--- config.mk ---
export PLATFORM = ihp-sg13g2
export DESIGN_NAME = call_stack
export DESIGN_NICKNAME = d
export VERILOG_FILES = /design/src/rtl/call_stack_pkg.sv /design/src/rtl/call_stack.sv
export SDC_FILE = /design/constraint.sdc
export NUM_CORES = 1
export LEC_CHECK = 0
export ABC_CLOCK_PERIOD_IN_PS = 1000
export BUFFER_PORTS_ARGS = -buffer_cell sg13g2_buf_2
export CAP_MARGIN = 0
export CORE_MARGIN = 20
export CORE_UTILIZATION = 39
export DETAILED_ROUTE_END_ITERATION = 12
export GPL_ROUTABILITY_DRIVEN = 0
export SYNTH_ARGS = -nofsm -noshare
export SYNTH_HDL_FRONTEND = slang
export SYNTH_SLANG_ARGS = --single-unit
--- constraint.sdc ---
create_clock -name clk -period 1 [get_ports clk]
set_input_delay 0.1 -clock clk [delete_from_list [all_inputs] [get_ports clk]]
set_output_delay 0.1 -clock clk [all_outputs]
set_load 0.005 [all_outputs]
--- src/rtl/call_stack_pkg.sv ---
// -----------------------------------------------------------------------------
// call_stack_pkg
// Shared instruction-header constants for the return-address stack. The
// instruction decoder and call_stack both import this package so that the
// stack_control encoding and the stack_flags bit positions stay in one place.
//
// Contents:
//   stack_op_e   - 2-bit {PUSH, POP} stack_control encoding
//   STACK_FULL   - bit index of FULL in stack_flags
//   STACK_EMPTY  - bit index of EMPTY in stack_flags
// -----------------------------------------------------------------------------
package call_stack_pkg;

   typedef enum logic [1:0] {
      STACK_IDLE = 2'b00,
      STACK_POP  = 2'b01,
      STACK_PUSH = 2'b10,
      STACK_REPL = 2'b11
   } stack_op_e;

   localparam int STACK_FULL  = 1;
   localparam int STACK_EMPTY = 0;

endpackage : call_stack_pkg

--- src/rtl/call_stack.sv ---
// -----------------------------------------------------------------------------
// call_stack
// Hardware return-address stack (LIFO) that sits behind the instruction
// decoder. CLL pushes the return PC, RET pops it, and a replace operation
// overwrites the top entry in place. The decoder gates CLL/RET with
// stack_flags, but the stack still protects itself: it never wraps, and it
// records illegal pushes and pops in sticky error flags.
//
// Ports:
//   clk            system clock, rising edge
//   rst            asynchronous active-low reset
//   stack_control  {PUSH, POP}: 10 push, 01 pop, 11 replace top, 00 idle
//   push_data      return address written on push / replace
//   top_data       current top entry, 0 when empty
//   stack_flags    {FULL, EMPTY}, combinational from the registered count
//   count          current occupancy, 0..DEPTH
//   overflow       sticky: push attempted while full
//   underflow      sticky: pop attempted while empty
//   err_clr        synchronous clear of overflow/underflow
// -----------------------------------------------------------------------------
module call_stack
   import call_stack_pkg::*;
#(
   parameter int ADDR_WIDTH = 8,
   parameter int DEPTH      = 8,
   parameter int PTR_WIDTH  = $clog2(DEPTH) + 1
) (
   input  logic                  clk,
   input  logic                  rst,
   input  logic [1:0]            stack_control,
   input  logic [ADDR_WIDTH-1:0] push_data,
   output logic [ADDR_WIDTH-1:0] top_data,
   output logic [1:0]            stack_flags,
   output logic [PTR_WIDTH-1:0]  count,
   output logic                  overflow,
   output logic                  underflow,
   input  logic                  err_clr
);

   localparam int IDX_WIDTH = $clog2(DEPTH);

   logic [ADDR_WIDTH-1:0] mem [DEPTH];

   logic                  full;
   logic                  empty;
   logic [PTR_WIDTH-1:0]  top_ptr;
   logic [IDX_WIDTH-1:0]  top_idx;
   logic [IDX_WIDTH-1:0]  push_idx;

   logic                  do_write;
   logic [IDX_WIDTH-1:0]  wr_idx;
   logic [PTR_WIDTH-1:0]  count_next;
   logic                  set_ovf;
   logic                  set_unf;

   assign full  = (count == PTR_WIDTH'(DEPTH));
   assign empty = (count == '0);

   assign stack_flags[STACK_FULL]  = full;
   assign stack_flags[STACK_EMPTY] = empty;

   // Only meaningful when not empty / not full respectively; both are
   // qualified below, so the truncation never selects a wrapped slot.
   assign top_ptr  = count - PTR_WIDTH'(1);
   assign top_idx  = top_ptr[IDX_WIDTH-1:0];
   assign push_idx = count[IDX_WIDTH-1:0];

   assign top_data = empty ? '0 : mem[top_idx];

   // Next-state decode. Any undefined stack_control falls into default and
   // behaves as idle.
   always_comb begin
      // NOTE: every output of this block gets a default first so no path
      // leaves one unassigned and infers a latch.
      do_write   = 1'b0;
      wr_idx     = push_idx;
      count_next = count;
      set_ovf    = 1'b0;
      set_unf    = 1'b0;

      case (stack_op_e'(stack_control))
         STACK_PUSH: begin
            if (full) begin
               set_ovf = 1'b1;
            end else begin
               do_write   = 1'b1;
               count_next = count + PTR_WIDTH'(1);
            end
         end
         STACK_POP: begin
            if (empty) begin
               set_unf = 1'b1;
            end else begin
               count_next = top_ptr;
            end
         end
         STACK_REPL: begin
            // Replace on an empty stack degenerates to a push into slot 0;
            // replace on a full stack is legal and raises no error.
            do_write = 1'b1;
            if (empty) begin
               count_next = PTR_WIDTH'(1);
            end else begin
               wr_idx = top_idx;
            end
         end
         default: ;
      endcase
   end

   // Pointer and sticky error flags.
   always_ff @(posedge clk or negedge rst) begin
      if (!rst) begin
         count     <= '0;
         overflow  <= 1'b0;
         underflow <= 1'b0;
      end else begin
         // NOTE: sequential state uses non-blocking assignments so every
         // register samples the pre-edge values, independent of block order.
         count     <= count_next;
         // A new error on the same edge as err_clr wins over the clear.
         overflow  <= set_ovf | (overflow  & ~err_clr);
         underflow <= set_unf | (underflow & ~err_clr);
      end
   end

   // NOTE: the storage array is deliberately not reset; count alone decides
   // which entries are valid, and a reset-free array maps onto plain RAM.
   always_ff @(posedge clk) begin
      if (do_write) begin
         mem[wr_idx] <= push_data;
      end
   end

endmodule : call_stack

---- After elaboration in Yosys (flattened, before gate mapping) ----
Memory sizes are Yosys's and may differ from the RTL's.
Index checks and enable logic that the tools add are counted.
cells by class
  mux-type cells .......................... 15
  reduce and logical (&&, ||, !) cells .... 3
  add/sub/neg operators ................... 2
  bitwise logic cells ..................... 5
  eq/ne operators ......................... 7
operators by type and width
  operator                                          number
  2-to-1 mux 4 bit                                  3
  one-hot mux 4 bit (3 select lines)                1
  2-to-1 mux 8 bit                                  1
  2-to-1 mux 1 bit                                  7
  2-to-1 mux 3 bit                                  2
  != test 2 bit, second input constant              3
  adder 4 x 1 -> 4 bit, second input constant       1
  == test 2 bit, second input constant              2
  == test 4 bit, second input constant              1
  logical NOT 4 bit                                 1
  AND reduction 4 bit                               1
  subtractor 4 x 1 -> 4 bit, second input constant  1
  nonzero test 3 bit                                1
  AND 1 bit                                         2
  == test 2 x 1 -> 1 bit, second input constant     1
  OR 1 bit                                          2
  one-hot mux 1 bit (2 select lines)                1
  NOT 1 bit                                         1
word-level totals
  output and inout port bits .............. 16
  register bits after elaboration ......... 6
  memories kept ........................... 1
  word-level logic and storage cells ...... 36
  RAM bits ................................ 64
memories
  name  words  width  rd ports  clocked after Yosys merged registers in  wr ports  line              RTL
  mem   8      8      1         0                                        1         call_stack.sv:42  logic [ADDR_WIDTH-1:0] mem [DEPTH];

---- Longest topological paths before layout ----
Gate-level depths: netlist of run 1.
  depth in word-level cells ............... 5
  depth in mapped cells ................... 7
  depth with buffers taken out ............ 4

---- Least setup slack after synthesis of run 1 ----
No wires, ideal clock.
  path type ............................... register -> register
  from .................................... register count[1]
  to ...................................... memory mem[1][0]
  data required time ...................... 0.878 ns
  clock period less this slack ............ 1.047 ns
  cell stages (with the launch flop) ...... 6
  slack ................................... -0.047 ns
  arrival ................................. 0.925 ns
  path through ............................ dfrbpq_1 > buf_8 > nand2b_1 > mux2_1 > nor3_2 > mux2_1
between the ends
  cells in the longest elaborated chain, start to end .. 5
ends and longest elaborated chain
  item                                    line               RTL
  from (decl)                             call_stack.sv:34   output logic [PTR_WIDTH-1:0] count,
  from (signal assigned)                  call_stack.sv:120  count <= count_next;
  == test 4 bit                           call_stack.sv:56   assign full = (count == PTR_WIDTH'(DEPTH));
  2-to-1 mux 1 bit                        call_stack.sv:83   if (full) begin
  one-hot mux 1 bit (2 select lines)      call_stack.sv:81   case (stack_op_e'(stack_control))
  2-to-1 mux 1 bit                        call_stack.sv:130  if (do_write) begin
  2-to-1 mux 1 bit (implied by the code)  call_stack.sv:131  mem[wr_idx] <= push_data;
  to (decl)                               call_stack.sv:42
Several ways; a longest one is shown, not always the timed one.

---- Final worst setup path of run 1 ----
  from .................................... register count[0]
  to ...................................... output port top_data[6]
between the ends
  cells in the longest elaborated chain, start to end .. 3
ends and longest elaborated chain
  item                       line              RTL
  subtractor 4 x 1 -> 4 bit  call_stack.sv:64  assign top_ptr = count - PTR_WIDTH'(1);
  memory (8 x 8 bit)         --
  2-to-1 mux 8 bit *         call_stack.sv:68  assign top_data = empty ? '0 : mem[top_idx];
  to (decl)                  call_stack.sv:32  output logic [ADDR_WIDTH-1:0] top_data,
Every way passes the cells marked *; elsewhere a longest branch is shown, timed or not.

==> flow_metrics.py, run 1 <==
metrics = {
    "outcome": {
        "outcome": "complete, but fails checks",
        "violations": "max-fanout violations, negative setup slack",
    },
    "place": {
        "numPortBuffers": 28,
        "place_inst": 430,
        "dp_hpwl_um": 9040,
    },
    "floorplan": {
        "fp.coreArea_um2": 15900,
        "tapCellCount": 0,
        "rows": 33,
        "fp.dieW_um": 168,
        "initial_core_util": 0.401,
        "pin_count": 29,
        "die_h_um": 168,
        "dieArea_um2": 28100,
    },
    "worst_setup_path": {
        "arrival_ps": 1310,
        "slowest_delay_ps": 230,
        "crit_type": "reg -> out",
        "critPathMaxFanout": 6,
        "crit_buf_inv": 3,
        "worstPathCellList": "buf_8 > buf_16 > nand2b_1 > nand3_1 > o21ai_1 > a221oi_1 > buf_2",
        "critPathRequiredTime_ps": 900,
        "start_kind": "flip-flop",
        "cp_slowest_cell": "dfrbpq_2",
        "reg2reg_slack_ps": -320,
        "cp-end-kind": "output pin",
        "crit_family": "buffers and inverters",
    },
    "sta": {
        "fanout_violations": 1,
        "fin_crit_ps": 1410,
        "skew_ps": 7.15,
        "rsz0062_at_grt": "yes",
        "hold_viol_final": 0,
        "period_share": 1.41,
        "tightestPinTransition_ps": 200,
        "maxSlewViolCount": 0,
        "clock.fmax_mhz": 708,
        "fin_ws_ps": -413,
        "slew_headroom": 0.920,
        "tns_ps": -13540,
        "setup_viol": 74,
    },
    "global_route": {
        "grt_pass1_wl_um": 19500,
        "grt_usage": 0.0618,
        "grt-ovfl-total": 0,
        "grt_pass1_vias": 2896,
        "grt_max_degree": 17,
        "grt_antenna_before_repair": 0,
    },
    "synthesis": {
        "synthDistinctLibCells": 32,
        "yosys_warnings": 1,
        "yosysMostFrequentCell": "mux2_1",
        "yosys.area.top_type": "dfrbpq_1",
        "synth_cells": 300,
        "synthesis.area_um2": 6360,
        "yosys-top-cells-area": "dfrbpq_1, mux2_1, a221oi_1",
        "synthFlopType": "dfrbpq_1",
        "synth_commonest_cells": "mux2_1, dfrbpq_1, o21ai_1",
        "synth_top_area_share": 0.539,
        "avgSynthCellArea_um2": 21.2,
        "synth_seq_cells": 70,
        "seq_area_frac_synth": 0.539,
    },
    "drt": {
        "drtIter0Drc": 111,
        "routed_via_density": 5.71,
        "dr.pass1.iters": 5,
        "ant_nets": 0,
        "routed_wl_um": 12500,
        "drc": 0,
        "wl_per_cell_um": 26.4,
        "vias": 2711,
    },
    "pwr": {
        "netSwitchingFraction": 0.244,
        "p_int_mw": 9.63,
        "p_leak_nw": 531,
        "irDropWorstVdd_mv": 13.9,
        "power_frac_seq": 0.482,
        "p_sw_mw": 3.12,
        "power_frac_comb": 0.359,
        "p_per_area_nw_per_um2": 1510,
        "power_frac_clock": 0.160,
    },
    "cts": {
        "cts_tree": "done",
        "cts_buffer_depth": 2,
        "insertion_delay_ps": 340,
        "cts_root_buf": "buf_4",
        "htreeDepth": 4,
        "cts_sinks": 70,
        "numCtsBuffers": 17,
        "clkTransAtPathRegs_ps": 30,
    },
    "layout": {
        "finalNonFillerCells": 475,
        "final_nets": 480,
        "layout-drive-gt1-share": 0.240,
        "n_antenna_cell": 0,
        "area_growth_pct": 32.4,
        "final_core_util": 0.531,
        "fill_cells": 854,
    },
    "run": {
        "maxCapViolations": 0,
    },
    "min_path": {
        "hold_path_class": "in -> reg",
    },
}
==> cells in the final DEF, fill, tap and decap left out, types with 2 or more instances in the layout <==
master | Yosys | layout
a21o_1 | 2 | 2
a21oi_1 | 10 | 9
a221oi_1 | 13 | 13
a22oi_1 | 3 | 3
and2_1 | 8 | 8
buf_1 | 7 | 30
buf_2 | 11 | 46
buf_4 | 4 | 9
buf_8 | 2 | 37
dfrbpq_1 | 70 | 66
dfrbpq_2 | 0 | 4
dlygate4sd3_1 | 0 | 3
inv_1 | 5 | 13
inv_2 | 0 | 2
mux2_1 | 73 | 73
mux4_1 | 2 | 2
nand2_1 | 12 | 9
nand2_2 | 1 | 4
nand2b_1 | 17 | 15
nand2b_2 | 1 | 3
nand3_1 | 7 | 7
nand3b_1 | 3 | 3
nand4_1 | 2 | 2
nor2_1 | 9 | 7
nor2_2 | 0 | 2
nor2b_1 | 3 | 2
nor3_1 | 5 | 2
nor3_2 | 1 | 4
nor4_1 | 2 | 2
o21ai_1 | 18 | 18
or3_1 | 4 | 4
tiehi | 1 | 64
==> path summary, 6_finish.rpt <==
check	endpoint	cells after the start	startpoint
max in group asynchronous	underflow	2	rst
min reg2reg	overflow	2	overflow
min	mem[0][1]	2	push_data[1]
max reg2reg	mem[1][3]	8	count[0]
min in group asynchronous	count[0]	2	rst
max	top_data[6]	7	count[0]
==> timing repair <==
item                                    4_1_cts  5_1_grt
endpoints found under the setup margin       78       79
hold endpoints to repair                      8        1
hold buffers                                  2        1
resized for setup                            31       19
pin swaps                                    12       14
setup buffers                                11        7
==> sequential cells by signal (all words and copies together), names as in the netlist <==
signal     cells
mem           64
overflow       1
count          4
underflow      1
==> layout make-up <==
type                    instances  area [um2]  share of cell area
clock buffers                  17         392              0.0465
multi-input cells             200        2700               0.321
clock inverters                10        54.4             0.00646
repair buffers                109        1340               0.159
flip-flops and latches         70        3440               0.408
tie cells                      64         464              0.0552
inverters                       5        30.8             0.00366
==> power groups by stage <==
stage	Clock, mW	Sequential, mW	Combinational [mW]
floorplan	0	5.95	2.54
global placement	0	6.14	3.89
detailed placement	0	6.18	3.93
CTS	2.07	6.15	4.47
global route	2.18	6.26	4.95
finish	2.03	6.14	4.57
==> per-layer routing <==
metal   vias up  track usage  wire length (um)
Metal5        -            0                 0
Metal4        0            0               257
Metal3       42       0.0996              5510
Metal2     1253        0.154              6770
Metal1     1416            -                 -
==> logic make-up (layout without fill, tap and decap cells) <==
| family | after synthesis | after routing | synth area share |
|---|---|---|---|
| XOR/XNOR | 2 | 2 | 0.00456 |
| other | 1 | 64 | 0.00114 |
| AND/OR/NAND/NOR | 77 | 77 | 0.112 |
| AO/OA/AOI/OAI | 46 | 46 | 0.0787 |
| multiplexers | 75 | 75 | 0.220 |
| buffers and inverters | 29 | 141 | 0.0445 |
| flip-flops | 70 | 70 | 0.539 |
==> stage by stage <==
stage               setup slack, ps  total power [mW]  hold slack [ps]  area [um2]
global route                   -509              13.4            0.305        8420
finish                         -413              12.7             17.6        8420
floorplan                     -29.0              8.49              197        6820
CTS                            -384              12.7             8.36        8320
global placement               -106              10.0              278        7520
detailed placement             -111              10.1              284        7520
Note: power is estimated with default switching activity, not from simulation.
==> inputs of run 2 (changes only) <==
- ABC_CLOCK_PERIOD_IN_PS: 1000 -> 1500
- clock period: 1 -> 1.5 ns (I/O delays scaled with it)
==> run 2 against run 1 <==
  * The run ends with max-fanout violations unresolved
  * Wire length is 4.0% lower
  * Sequential share of layout area is 3.2 points higher
  * Combinational power is 43% lower
==> flow_metrics.py, run 2 (same netlist as run 1, synthesis figures left out) <==
metrics = {
    "global_route": {
        "grt_max_degree": 17,
        "grt_usage": 0.0597,
        "grt_antenna_before_repair": 0,
        "grt_pass1_vias": 2731,
        "grt_pass1_wl_um": 18500,
        "grt-ovfl-total": 0,
    },
    "worst_setup_path": {
        "crit_family": "buffers and inverters",
        "start_kind": "flip-flop",
        "crit_buf_inv": 3,
        "critPathMaxFanout": 8,
        "cp-end-kind": "output pin",
        "crit_type": "reg -> out",
        "worstPathCellList": "buf_8 > buf_4 > nand2_2 > o21ai_1 > or3_1 > a221oi_1 > buf_2",
        "slowest_delay_ps": 220,
        "cp_slowest_cell": "dfrbpq_2",
        "critPathRequiredTime_ps": 1350,
        "reg2reg_slack_ps": 80,
        "arrival_ps": 1270,
    },
    "sta": {
        "rsz0062_at_grt": "yes",
        "tns_ps": 0,
        "slew_headroom": 0.754,
        "clock.fmax_mhz": 704,
        "fanout_violations": 1,
        "hold_slack_ps": 66.0,
        "hold_viol_final": 0,
        "tightestPinTransition_ps": 616,
        "fin_crit_ps": 1420,
        "skew_ps": 2.42,
        "setup_viol": 0,
        "maxSlewViolCount": 0,
        "fin_ws_ps": 80.4,
        "period_share": 0.946,
    },
    "layout": {
        "top_regs": "mem: 64 flops, count: 4 flops",
        "largest_reg_flops": 64,
        "n_antenna_cell": 0,
        "fill_cells": 909,
        "multiInputGateArea_um2": 2660,
        "final_common_cell": "mux2_1",
        "final_nets": 444,
        "final_cell_area_um2": 7800,
        "seq_area_um2": 3430,
        "area_growth_pct": 22.6,
        "finalNonFillerCells": 439,
        "layout-drive-gt1-share": 0.173,
        "final_cell_mix": "mux2_1, dfrbpq_1, tiehi, buf_2, buf_1",
        "top_register": "mem",
        "final_core_util": 0.491,
    },
    "drt": {
        "vias": 2565,
        "drc": 0,
        "routed_via_density": 5.84,
        "routed_wl_um": 12000,
        "ant_nets": 0,
        "drtIter0Drc": 108,
        "dr.pass1.iters": 4,
        "wl_per_cell_um": 27.4,
    },
    "floorplan": {
        "tapCellCount": 0,
        "initial_core_util": 0.401,
        "die_h_um": 168,
        "dieArea_um2": 28100,
        "pin_count": 29,
        "fp.coreArea_um2": 15900,
        "rows": 33,
        "fp.dieW_um": 168,
    },
    "pwr": {
        "p_leak_nw": 551,
        "irDropWorstVdd_mv": 11.7,
        "p_per_area_nw_per_um2": 1030,
        "p_total_mw": 8.03,
    },
    "outcome": {
        "violations": "max-fanout violations",
        "outcome": "complete, but fails checks",
    },
    "place": {
        "pre_cts_ws_ps": 84.2,
        "dp_hpwl_um": 8860,
        "place_inst": 403,
        "numPortBuffers": 28,
        "place_area_um2": 7110,
    },
    "cts": {
        "htreeDepth": 4,
        "clkTransAtPathRegs_ps": 30,
        "cts_root_buf": "buf_4",
        "cts_tree": "done",
        "insertion_delay_ps": 330,
        "numCtsBuffers": 17,
        "cts_buffer_depth": 2,
        "cts_sinks": 70,
    },
    "min_path": {
        "hold_path_class": "in -> async",
    },
    "run": {
        "maxCapViolations": 0,
    },
}
run 2: changes by cell type in the layout (fill, tap and decap cells not counted), sizes merged:
cell	change
dlygate4sd3	-2
buf	-34
run 2: final timing paths:
path	startpoint	to	depth (start not counted)
min in group clk	push_data[7]	mem[6][7]	2
max in group asynchronous	rst	count[0]	1
max	count[0]	top_data[1]	7
min reg2reg	overflow	overflow	2
max reg2reg	count[0]	mem[5][6]	5
min	rst	count[1]	1
run 2: cell type report:
cell class                      instances  area share
Sequential cell                        70       0.441
Multi-Input combinational cell        200       0.342
Timing Repair Buffer                   73      0.0973
Tie cell                               64      0.0596
Clock buffer                           17      0.0503
Clock inverter                         10     0.00698
Inverter                                5     0.00372
run 2: worst reg2reg max path: stages, from the launching register on:
cell      delay [ps]
dfrbpq_2         230
buf_1            110
nand2b_2          50
mux2_1           130
nand3b_1         530
mux2_1           250
run 2: layer usage:
| metal | global-route usage | wire length [um] | part of all wire |
|---|---|---|---|
| Metal3 | 0.100 | 5730 | 0.48 |
| Metal4 | 0 | 514 | 0.043 |
| Metal5 | 0 | 0 | 0 |
| Metal2 | 0.143 | 5790 | 0.48 |
run 2: repair_timing:
action	4_1_cts	5_1_grt
setup endpoints to repair	9	7
resized for setup	23	15
endpoints found under the hold margin	0	1
setup buffers	4	5
pin swaps	2	5
hold buffers	0	1
run 2: report_power, final:
group	total [mW]	switching [mW]	internal [mW]
Combinational	2.61	1.11	1.50
Clock	1.34	0.515	0.822
Sequential	4.08	0.334	3.75
Total	8.03	1.96	6.07
